[src/rtl/noc_flit_serializer_pkg.sv]
// -----------------------------------------------------------------------------
// noc_flit_serializer_pkg
//   Shared NoC flit definitions used by the FIFO drain-side serializer.
//   - NOCDataH : packed flit, {data[127:0], length[15:0]}
//   - clamp_len: trims a declared byte length to the flit payload size
//   - ST_*     : serializer FSM encodings
// -----------------------------------------------------------------------------
package noc_flit_serializer_pkg;

    localparam int NOC_DATA_WIDTH = 128;
    localparam int NOC_LEN_WIDTH  = 16;
    localparam int NOC_MAX_BYTES  = 16;

    // Width able to hold 0..NOC_MAX_BYTES inclusive.
    localparam int NOC_CLEN_WIDTH = $clog2(NOC_MAX_BYTES + 1);

    typedef logic [NOC_CLEN_WIDTH-1:0] noc_len_t;

    typedef struct packed {
        logic [NOC_DATA_WIDTH-1:0] data;
        logic [NOC_LEN_WIDTH-1:0]  length;
    } NOCDataH;

    localparam logic [0:0] ST_IDLE = 1'b0;
    localparam logic [0:0] ST_SEND = 1'b1;

    // Lengths beyond the payload size are treated as a full flit.
    function automatic noc_len_t clamp_len(input logic [NOC_LEN_WIDTH-1:0] length);
        if (length > NOC_LEN_WIDTH'(NOC_MAX_BYTES))
            return noc_len_t'(NOC_MAX_BYTES);
        return length[NOC_CLEN_WIDTH-1:0];
    endfunction

endpackage

[src/rtl/noc_flit_serializer.sv]
// -----------------------------------------------------------------------------
// noc_flit_serializer
//   Pops NOCDataH flits from a FIFO and re-emits their valid bytes as narrow
//   beats, LSB word first, trimming each flit to its declared length.
//
// Parameters
//   dataWidth      : beat width in bits (8, 16, 32 or 64)
// Ports
//   CLK, nRST      : clock, asynchronous active-low reset
//   in_first       : FIFO head flit {data, length}
//   in_first__RDY  : head flit valid
//   in_deq__RDY    : FIFO can accept a dequeue
//   in_deq__ENA    : dequeue strobe, one pulse per flit
//   out_enq_v      : beat payload (zero outside SEND)
//   out_enq__ENA   : beat strobe
//   out_enq__RDY   : consumer can accept a beat
// -----------------------------------------------------------------------------
module noc_flit_serializer
    import noc_flit_serializer_pkg::*;
#(
    parameter int dataWidth = 32
) (
    input  logic                                   CLK,
    input  logic                                   nRST,
    input  logic [NOC_DATA_WIDTH+NOC_LEN_WIDTH-1:0] in_first,
    input  logic                                   in_first__RDY,
    input  logic                                   in_deq__RDY,
    output logic                                   in_deq__ENA,
    output logic [dataWidth-1:0]                   out_enq_v,
    output logic                                   out_enq__ENA,
    input  logic                                   out_enq__RDY
);

    localparam int BPB      = dataWidth / 8;
    localparam int MAXBEATS = NOC_DATA_WIDTH / dataWidth;
    localparam int IDX_W    = $clog2(MAXBEATS);

    NOCDataH                   head;
    noc_len_t                  head_len;
    int                        head_beats;

    logic [0:0]                state_q, state_d;
    logic [IDX_W-1:0]          idx_q, idx_d;
    logic [IDX_W-1:0]          last_q, last_d;
    noc_len_t                  len_q, len_d;
    logic [NOC_DATA_WIDTH-1:0] data_q, data_d;

    logic                      sending;
    logic                      send_last;
    logic                      load;
    logic [dataWidth-1:0]      beat_raw;
    logic [dataWidth-1:0]      beat_masked;

    assign head     = NOCDataH'(in_first);
    assign head_len = clamp_len(head.length);

    assign sending   = (state_q == ST_SEND);
    assign send_last = sending && (idx_q == last_q) && out_enq__RDY;

    // Gated by nRST so no dequeue escapes while the block is held in reset
    // (the FSM already sits in IDLE, which would otherwise allow a load).
    assign load = nRST && in_first__RDY && in_deq__RDY && (!sending || send_last);

    assign in_deq__ENA  = load;
    assign out_enq__ENA = sending && out_enq__RDY;

    // Beat mux plus byte trim. Only the final beat can contain bytes at or
    // beyond len, so masking every beat against len is equivalent and cheaper
    // than decoding "is last" first.
    always_comb begin
        // NOTE: every combinational output gets a default before any branch,
        // otherwise unassigned paths infer latches.
        beat_raw    = '0;
        beat_masked = '0;
        head_beats  = (int'(head_len) + BPB - 1) / BPB;
        for (int i = 0; i < MAXBEATS; i++) begin
            if (idx_q == IDX_W'(i))
                beat_raw = data_q[i*dataWidth +: dataWidth];
        end
        for (int b = 0; b < BPB; b++) begin
            if (int'(idx_q) * BPB + b < int'(len_q))
                beat_masked[b*8 +: 8] = beat_raw[b*8 +: 8];
        end
    end

    assign out_enq_v = sending ? beat_masked : '0;

    always_comb begin
        state_d = state_q;
        idx_d   = idx_q;
        last_d  = last_q;
        len_d   = len_q;
        data_d  = data_q;
        if (load) begin
            // Covers both the IDLE load and the no-bubble reload on the last beat.
            data_d  = head.data;
            len_d   = head_len;
            idx_d   = '0;
            last_d  = IDX_W'(head_beats - 1);
            state_d = (head_beats > 0) ? ST_SEND : ST_IDLE;
        end else if (sending && out_enq__RDY) begin
            if (idx_q == last_q)
                state_d = ST_IDLE;
            else
                idx_d = idx_q + 1'b1;
        end
    end

    // NOTE: sequential state uses non-blocking assignments only, so every
    // register samples pre-edge values regardless of block ordering.
    always_ff @(posedge CLK or negedge nRST) begin
        if (!nRST) begin
            state_q <= ST_IDLE;
            idx_q   <= '0;
            last_q  <= '0;
            len_q   <= '0;
            // NOTE: the wide flit register is deliberately reset so a partial
            // flit cannot leak through after a mid-flit reset.
            data_q  <= '0;
        end else begin
            state_q <= state_d;
            idx_q   <= idx_d;
            last_q  <= last_d;
            len_q   <= len_d;
            data_q  <= data_d;
        end
    end

endmodule

[config.mk]
export PLATFORM = ihp-sg13g2
export DESIGN_NAME = noc_flit_serializer
export DESIGN_NICKNAME = d
export VERILOG_FILES = /design/src/rtl/noc_flit_serializer_pkg.sv /design/src/rtl/noc_flit_serializer.sv
export SDC_FILE = /design/constraint.sdc
export NUM_CORES = 1
export LEC_CHECK = 0
export BUFFER_PORTS_ARGS = -buffer_cell sg13g2_buf_1
export CORE_UTILIZATION = 35
export CTS_CLUSTER_DIAMETER = 120
export DETAILED_ROUTE_END_ITERATION = 6
export PLACE_DENSITY_LB_ADDON = 0.1
export SLEW_MARGIN = 20
export SYNTH_ARGS = -nofsm -noshare
export SYNTH_HDL_FRONTEND = slang
export SYNTH_SLANG_ARGS = --single-unit
[constraint.sdc]
create_clock -name CLK -period 1.1 [get_ports CLK]
set_input_delay 0.165 -clock CLK [delete_from_list [all_inputs] [get_ports CLK]]
set_output_delay 0.165 -clock CLK [all_outputs]
set_load 0.005 [all_outputs]
==> results of run 1 <==
## layout make-up
type,count,area (um2)
fill,1733,15700
sequential,138,6770
timing repair buffer,406,4770
multi-input combinational,250,4500
clock buffer,49,1500
clock inverter,10,54.4
inverter,6,38.1
## metrics by stage
| stage | cell area, um2 | hold slack, ns | setup slack (ns) | TNS, ns |
|---|---|---|---|---|
| 2_1_floorplan | 11900 | 0.262 | -0.0482 | -1.93 |
| 3_3_place_gp | 13800 | 0.308 | -0.183 | -14.10 |
| 3_5_place_dp | 13800 | 0.309 | -0.429 | -26.71 |
| 4_1_cts | 17600 | 0.0726 | -0.491 | -33.01 |
| 5_1_grt | 17600 | 0.0856 | -0.573 | -44.67 |
| 6_report | 17600 | 0.0990 | -0.447 | -31.46 |
## layer usage
metal | up-vias | GRT usage | part of all wire
Metal3 | 24 | 0.128 | 0.49
Metal4 | 0 | 0 | 0.0052
Metal1 | 2566 | - | -
Metal5 | - | 0 | 0
Metal2 | 2207 | 0.163 | 0.50
## power groups by stage
| stage | Combinational [mW] | Clock [mW] | Sequential (mW) |
|---|---|---|---|
| 5_1_grt | 6.68 | 6.48 | 11.0 |
| 3_3_place_gp | 5.65 | 0 | 10.9 |
| 4_1_cts | 6.22 | 6.23 | 10.9 |
| 6_report | 6.16 | 6.16 | 10.8 |
| 3_5_place_dp | 5.67 | 0 | 10.9 |
| 2_1_floorplan | 4.04 | 0 | 10.6 |
## registers in the layout, summed over array words and instances, names as in the netlist
name / count
sending: 1
len_q: 5
idx_q: 2
data_q: 128
last_q: 2
## repair_timing
action,CTS,global route
hold buffers,128,0
pin swaps,8,6
setup endpoints to repair,166,169
setup buffers,4,1
resized for setup,51,9
endpoints found under the hold margin,128,0
## cell usage in the layout (no fill, tap or decap), types with 2 or more instances in the layout
cell,Yosys,final
o21ai_1,5,5
nor2_1,3,2
nand3b_1,2,2
nor2b_1,12,10
buf_4,1,14
mux4_1,32,32
a21o_1,4,4
dlygate4sd3_1,0,128
and2_1,28,28
nand2b_1,4,4
nand3_1,3,3
dfrbpq_1,138,133
buf_1,9,201
nor2b_2,0,2
dfrbpq_2,0,5
buf_8,11,54
nor4_1,4,3
a21oi_1,4,4
xnor2_1,2,2
nand2_1,4,4
inv_1,6,15
buf_16,5,20
buf_2,3,38
mux2_1,135,135
a221oi_1,3,3
## how the worst max path moves through the flow
stage          startpoint       endpoint  slack [ns]
3_5_place_dp     idx_q[0]      data_q[3]       -0.43
4_1_cts          len_q[3]  out_enq_v[15]       -0.49
2_1_floorplan    idx_q[0]     data_q[42]       -0.05
6_report         len_q[3]  out_enq_v[15]       -0.45
5_1_grt          len_q[3]  out_enq_v[15]       -0.57
3_3_place_gp     len_q[3]   out_enq_v[9]       -0.18
## worst min-delay path: stages
cell and delay, ns:
buf_1 0.08, and2_1 0.08, mux2_1 0.10
## cells by family after synthesis
kind of cell,after synthesis
AOI/OAI and AO/OA,17
xor gates and xnor gates,3
buffers and inverters,35
DFF,138
muxes,167
and+or+nand+nor,63
==> flow_summary.ini, run 1 <==
[synthesis]
synthCells = 423
synth.most_common_cell = dfrbpq_1
synth_seq_cells = 138
synth_warnings = 1
synth_top_area_share = 0.570
synth_mux_area_frac = 0.309
synth-simple-area-share = 0.0488
synth_xor_area_frac = 0.00367
synth_flop_cell = dfrbpq_1
synth_top_area_cell = dfrbpq_1
synth_cell_types = 27
yosysSeqAreaShare = 0.570
synthTopCellsByCount = 138 x dfrbpq_1, 135 x mux2_1, 32 x mux4_1
synth.avg_cell_area_um2 = 28.1
netlist_area_um2 = 11900
synth_compound_area_frac = 0.0161
yosys-top-cells-area = dfrbpq_1 57%, mux2_1 21%, mux4_1 10%
syn_nets = 572
synth_comb_area_leader = multiplexers

[detailed_routing]
wl_mm = 25.8
vias_per_cell = 5.58
wl_metal3_mm = 12.7
post-route-drc-count = 0
drt_iter0_drc = 78
drtPass1Iterations = 4
wl_per_cell_um = 30.0
vias = 4797
routed-wl-metal4_um = 135
metal2_length_mm = 12.9
antenna_left = 0

[setup_path]
cp-end-kind = output port
regToRegEndpoint = data_q[13]
cp_data_arrival_time_ns = 1.38
worstSetupPathType = reg2out
cp_slowest_cell = a221oi_1
start_kind = flop
crit_path_max_fanout = 8
cpPeakStageDelay_ns = 0.25
path_buf_inv = 2
ff2ff_path_depth = 9
crit_family = compound AO/OA/AOI/OAI gates
timing.rr.start = idx_q[0]
critPathRequiredTime_ns = 0.94
rrSetupSlack_ns = -0.23
cp.depth = 6
crit_chain = nor2b_2, o21ai_1, a221oi_1, buf_8, and2_1, buf_2

[timing]
fin_skew_ns = 0.00376
fmax_ghz = 0.646
hold_viol = 0
finalMaxSlewViolations = 0
drv_fanout = 1
post-route-period-util = 1.41
layout_setup_ws_ns = -0.447
setup_viol_count_final = 168
post-route-min-period_ns = 1.55
rsz0062_at_grt = true
worst_pin_slew_ns = 0.244
maxSlewHeadroom = 0.903

[grt]
grt_pass1_wl_mm = 39.3
grt_pass1_vias = 5662
grt_max_degree = 17
grt_use_total = 0.0721
overflow = 0
grt_antenna_before_repair = 0

[power]
p_leak_nw = 1160
pwr-share-seq = 0.468
power_switching_mw = 4.65
p_total_mw = 23.1
swShare = 0.201
power.density_nw_per_um2 = 1310
p_int_mw = 18.5
power_frac_comb = 0.266
ir_worst_vdd_mv = 14.9
power.share.clock = 0.266

[clocking]
clk_pin_slew_ns = 0.02
cts_sinks = 138
cts-htree-levels = 5
tritoncts = done
clk_path_buf_depth = 3
clkLatencyLatePin_ns = 0.37
cts_root_buf = buf_8
cts_buffers = 49

[placed_design]
portBuffers = 182
detailed_place_hpwl_mm = 19.2
place_congestion = 0.587
dp_cells = 668

[hold_path]
whs_path_depth = 3
hold_path_startpoint = in_first[3]
min_path_type = in2reg
min_to = len_q[3]

[floorplanning]
core_area_um2 = 33400
design.die.area_um2 = 48000
die_w_um = 219
ios = 183
initial_core_util = 0.356
tapCellCount = 0
rows = 48
die_h_um = 219

[flow_run]
max-cap-violations = 0

[outcome]
violations = max-fanout violations, negative setup slack
status = finished, violations left

[layout]
areaGrowthSynthToFinish_pct = 48.7
post-route-util = 0.529
drive_above_1_share = 0.159
final_cell_count_no_fill = 859
layout.nets = 1000
antenna_cells = 0
No activity file was read; power rests on OpenSTA's default activity.
==> run 2: changes to the inputs <==
--- a/config.mk
+++ b/config.mk
@@ -5,6 +5,7 @@
 export SDC_FILE = /design/constraint.sdc
 export NUM_CORES = 1
 export LEC_CHECK = 0
+export ABC_AREA = 1
 export BUFFER_PORTS_ARGS = -buffer_cell sg13g2_buf_1
 export CORE_UTILIZATION = 35
 export CTS_CLUSTER_DIAMETER = 120
==> flow_summary.ini, run 2 <==
[synthesis]
synthCells = 476
synth_mux_area_frac = 0.204
synth_warnings = 1
yosysSeqAreaShare = 0.592
synth_seq_cells = 138
synth.avg_cell_area_um2 = 24.0
synth_top_area_share = 0.592
netlist_area_um2 = 11400
yosys-top-cells-area = dfrbpq_1 59%, mux2_1 20%, a22oi_1 6.1%
synth_compound_area_frac = 0.101
synth_top_area_cell = dfrbpq_1
synth_flop_cell = dfrbpq_1
synth.most_common_cell = dfrbpq_1
synth_comb_area_leader = multiplexers
synth_cell_types = 24
synth_xor_area_frac = 0.00382
synth-simple-area-share = 0.0351
syn_nets = 625
synthTopCellsByCount = 138 x dfrbpq_1, 128 x mux2_1, 64 x a22oi_1

[setup_path]
rrSetupSlack_ns = -0.31
critPathRequiredTime_ns = 0.94
cp-end-kind = output port
cp_data_arrival_time_ns = 1.37
crit_path_max_fanout = 7
worstSetupPathType = reg2out
start_kind = flop

[detailed_routing]
drtPass1Iterations = 4
wl_metal3_mm = 13.0
wl_mm = 28.4
vias_per_cell = 5.56
drt_iter0_drc = 184
antenna_left = 0
highest_layer = Metal4
vias = 5252
metal2_length_mm = 15.1
post-route-drc-count = 0
wl_per_cell_um = 30.0
routed-wl-metal4_um = 215

[grt]
grt_pass1_wl_mm = 43.4
overflow = 0
grt_max_degree = 17
grt_use_total = 0.0823
grt_pass1_vias = 6174
grt_antenna_before_repair = 0

[timing]
finalMaxSlewViolations = 0
fin_skew_ns = 0.00387
maxSlewHeadroom = 0.902
hold_viol = 0
setup_viol_count_final = 171
drv_fanout = 1
worst_pin_slew_ns = 0.246
fmax_ghz = 0.651
rsz0062_at_grt = true
post-route-period-util = 1.40
layout_setup_ws_ns = -0.436
holdWs_ns = 0.0107
post-route-min-period_ns = 1.54

[floorplanning]
tapCellCount = 0
design.die.area_um2 = 46500
ios = 183
core_area_um2 = 32000
die_w_um = 216
initial_core_util = 0.357
rows = 47
die_h_um = 216

[power]
swShare = 0.227
power.density_nw_per_um2 = 1330
power_switching_mw = 5.39
p_leak_nw = 1070
pwr-share-seq = 0.462
ir_worst_vdd_mv = 19.0
power_frac_comb = 0.278
p_int_mw = 18.3
power.share.clock = 0.260

[layout]
largest-register = data_q
top_regs = data_q x128, len_q x5
layout_common_cells = 228 x buf_1, 135 x dfrbpq_1, 128 x mux2_1
largest_register_ffs = 128
final_common_cell = buf_1
areaGrowthSynthToFinish_pct = 55.8
antenna_cells = 0
drive_above_1_share = 0.189
layout.nets = 1085

[clocking]
clk_pin_slew_ns = 0.03
cts-htree-levels = 5
cts_sinks = 138
cts_root_buf = buf_8
clkLatencyLatePin_ns = 0.37
cts_buffers = 49
clk_path_buf_depth = 3
tritoncts = done

[outcome]
violations = max-fanout violations, negative setup slack
status = finished, violations left

[placed_design]
dp_slack_ns = -0.324
detailed_place_hpwl_mm = 20.4
portBuffers = 182
place_congestion = 0.564

[hold_path]
min_path_type = in2reg

[flow_run]
max-cap-violations = 0
==> run 2: power by group through the flow <==
stage	sequential, mW	clock [mW]	combinational (mW)
after floorplan	10.7	0	3.07
after global placement	10.9	0	5.46
after detailed placement	11.0	0	5.50
after CTS	11.0	6.22	6.36
after global routing	11.1	6.47	7.19
final	10.9	6.16	6.57
==> run 2: worst paths after layout <==
path | from | endpoint | cells past startpoint
max | idx_q[1] | in_deq__ENA | 9
min | in_first[111] | data_q[95] | 2
max reg2reg | idx_q[1] | data_q[62] | 11
min reg2reg | data_q[88] | data_q[88] | 1
max in group asynchronous | nRST | data_q[75] | 5
min in group asynchronous | nRST | last_q[0] | 2
==> run 2: kinds of logic after synthesis <==
kind of cell | count (synthesis)
flops | 138
mux | 128
compound gates | 113
simple gates | 49
buf+inv | 45
xor+xnor | 3
==> run 2: routing by layer <==
metal | GRT usage | up-vias
Metal5 | 0 | -
Metal4 | 0.00143 | 0
Metal3 | 0.140 | 36
Metal2 | 0.193 | 2433
Metal1 | - | 2783
==> run 2: what timing repair did <==
item | in CTS | in global routing
endpoints found under the hold margin | 125 | 1
hold buffers | 125 | 1
setup buffers | 9 | 8
pin swaps | 10 | 12
gates resized for setup | 70 | 27
endpoints found under the setup margin | 168 | 172
==> run 2: worst max-delay path: stages (launching register included) <==
cell and delay, ns:
dfrbpq_2 0.20, buf_1 0.09, buf_8 0.08, xnor2_1 0.09, nand2_2 0.07, o21ai_1 0.11, and2_2 0.14, buf_8 0.08
buf_8 0.08, buf_1 0.08
==> run 2: cell type report <==
type / count / area, um2
Timing Repair Buffer: 441 / 5310
Clock inverter: 10 / 54.4
Inverter: 13 / 79.8
Fill cell: 1657 / 14200
Multi-Input combinational cell: 293 / 4070
Sequential cell: 138 / 6770
Clock buffer: 49 / 1500
==> run 2: stage by stage <==
step | area, um2 | cells | setup TNS, ns | utilization | power, mW
after global routing | 17800 | 944 | -59.52 | 0.556 | 24.8
after detailed placement | 13600 | 742 | -26.52 | 0.425 | 16.5
after CTS | 17600 | 935 | -46.03 | 0.549 | 23.5
after floorplan | 11400 | 476 | -2.86 | - | 13.7
after global placement | 13600 | 741 | -18.38 | 0.424 | 16.4
final | 17800 | 944 | -46.02 | 0.556 | 23.7
==> run 3: changes to the inputs <==
--- a/config.mk
+++ b/config.mk
@@ -11,6 +11,7 @@
 export CTS_CLUSTER_DIAMETER = 120
 export DETAILED_ROUTE_END_ITERATION = 6
 export PLACE_DENSITY_LB_ADDON = 0.1
+export SKIP_LAST_GASP = 1
 export SLEW_MARGIN = 20
 export SYNTH_ARGS = -nofsm -noshare
 export SYNTH_HDL_FRONTEND = slang
==> flow_summary.ini, run 3 (synthesis gave the netlist of run 2 again) <==
[timing]
finalMaxSlewViolations = 0
worst_pin_slew_ns = 0.250
hold_viol = 0
fin_skew_ns = 0.00379
rsz0062_at_grt = true
fmax_ghz = 0.647
holdWs_ns = 0.0102
setup_viol_count_final = 171
post-route-period-util = 1.41
layout_setup_ws_ns = -0.446
drv_fanout = 1
maxSlewHeadroom = 0.900
post-route-min-period_ns = 1.55

[detailed_routing]
wl_metal3_mm = 13.1
routed-wl-metal4_um = 322
drt_iter0_drc = 184
wl_per_cell_um = 30.1
vias = 5303
drtPass1Iterations = 4
wl_mm = 28.4
post-route-drc-count = 0
antenna_left = 0
metal2_length_mm = 15.0
vias_per_cell = 5.61

[layout]
largest-register = data_q
antenna_cells = 0
num-fill-cells = 1656
top_regs = data_q x128, len_q x5
post-route-util = 0.556
drive_above_1_share = 0.186
layout.nets = 1086
final_common_cell = buf_1
layout_common_cells = 230 x buf_1, 135 x dfrbpq_1, 128 x mux2_1
largest_register_ffs = 128
areaGrowthSynthToFinish_pct = 55.8
final_cell_count_no_fill = 945

[clocking]
cts_sinks = 138
clk_path_buf_depth = 3
cts_root_buf = buf_8
cts_buffers = 49
tritoncts = done
cts-htree-levels = 5
clk_pin_slew_ns = 0.03
clkLatencyLatePin_ns = 0.37

[setup_path]
worstSetupPathType = reg2out
critPathRequiredTime_ns = 0.94
cp-end-kind = output port
cp_slowest_cell = dfrbpq_2
rrSetupSlack_ns = -0.32
start_kind = flop
crit_path_max_fanout = 7
ff2ff_path_depth = 11
cpPeakStageDelay_ns = 0.20
path_common_cell = buf_8
crit_chain = buf_1, buf_8, xnor2_1, nand2_2, o21ai_1, and2_2, buf_8, buf_8, buf_1
cp_data_arrival_time_ns = 1.38

[floorplanning]
die_h_um = 216
initial_core_util = 0.357
design.die.area_um2 = 46500
tapCellCount = 0
core_area_um2 = 32000
rows = 47
die_w_um = 216
ios = 183

[power]
pwr-share-seq = 0.462
power.density_nw_per_um2 = 1330
p_leak_nw = 1070
power.share.clock = 0.260
p_int_mw = 18.3
power_switching_mw = 5.39
p_total_mw = 23.7
power_frac_comb = 0.278
swShare = 0.228
ir_worst_vdd_mv = 19.0

[grt]
grt_max_degree = 17
grt_pass1_wl_mm = 43.3
grt_use_total = 0.0822
grt_antenna_before_repair = 0
grt_pass1_vias = 6170
overflow = 0

[placed_design]
place_congestion = 0.564
portBuffers = 182
dp_cells = 742
detailed_place_hpwl_mm = 20.4

[flow_run]
max-cap-violations = 0

[outcome]
violations = max-fanout violations, negative setup slack
status = finished, violations left

[hold_path]
whs_path_depth = 2
min_path_type = in2reg
[run 3: area by class of cell]
class / count / area (um2) / area share
clock inverters: 10 / 54.4 / 0.00306
repair buffers: 442 / 5310 / 0.299
clock buffers: 49 / 1500 / 0.0846
inverters: 13 / 76.2 / 0.00429
multi-input cells: 293 / 4060 / 0.229
flip-flops and latches: 138 / 6770 / 0.381
[run 3: what timing repair did]
action,CTS,global route
hold buffers,125,1
resized for setup,66,28
pin swaps,10,11
endpoints found under the setup margin,168,172
endpoints found under the hold margin,125,1
setup buffers,9,9
[run 3: per-stage QoR]
step	instance area [um2]	setup TNS (ns)	setup WS [ns]
after global routing	17800	-62.49	-0.548
final	17800	-47.55	-0.446
after CTS	17500	-46.06	-0.443
after detailed placement	13600	-26.52	-0.324
after floorplan	11400	-2.86	-0.0727
after global placement	13600	-18.38	-0.131
[run 3: worst paths after layout]
path | startpoint | endpoint
setup / recovery | idx_q[1] | in_deq__ENA
hold reg to reg | data_q[88] | data_q[88]
setup reg to reg | idx_q[1] | data_q[93]
min in group asynchronous | nRST | last_q[0]
max in group asynchronous | nRST | data_q[41]
hold / removal | in_first[111] | data_q[95]
[run 3: critical path, delay by kind of cell (launching register included)]
kind | cells | cell delay [ns]
flip-flops | 1 | 0.20
AO/OA/AOI/OAI | 1 | 0.11
buffers and inverters | 5 | 0.41
AND/OR/NAND/NOR | 2 | 0.21
XOR/XNOR | 1 | 0.09
[run 3: routing by layer]
layer,GRT usage,part of all wire
Metal2,0.193,0.53
Metal3,0.140,0.46
Metal4,0.00143,0.011
Metal5,0,0
[run 3: power by group through the flow]
| stage | clock, mW | sequential [mW] | combinational, mW |
|---|---|---|---|
| after floorplan | 0 | 10.7 | 3.07 |
| after global placement | 0 | 10.9 | 5.46 |
| after detailed placement | 0 | 11.0 | 5.50 |
| after CTS | 6.22 | 11.0 | 6.36 |
| after global routing | 6.47 | 11.1 | 7.19 |
| final | 6.16 | 10.9 | 6.58 |
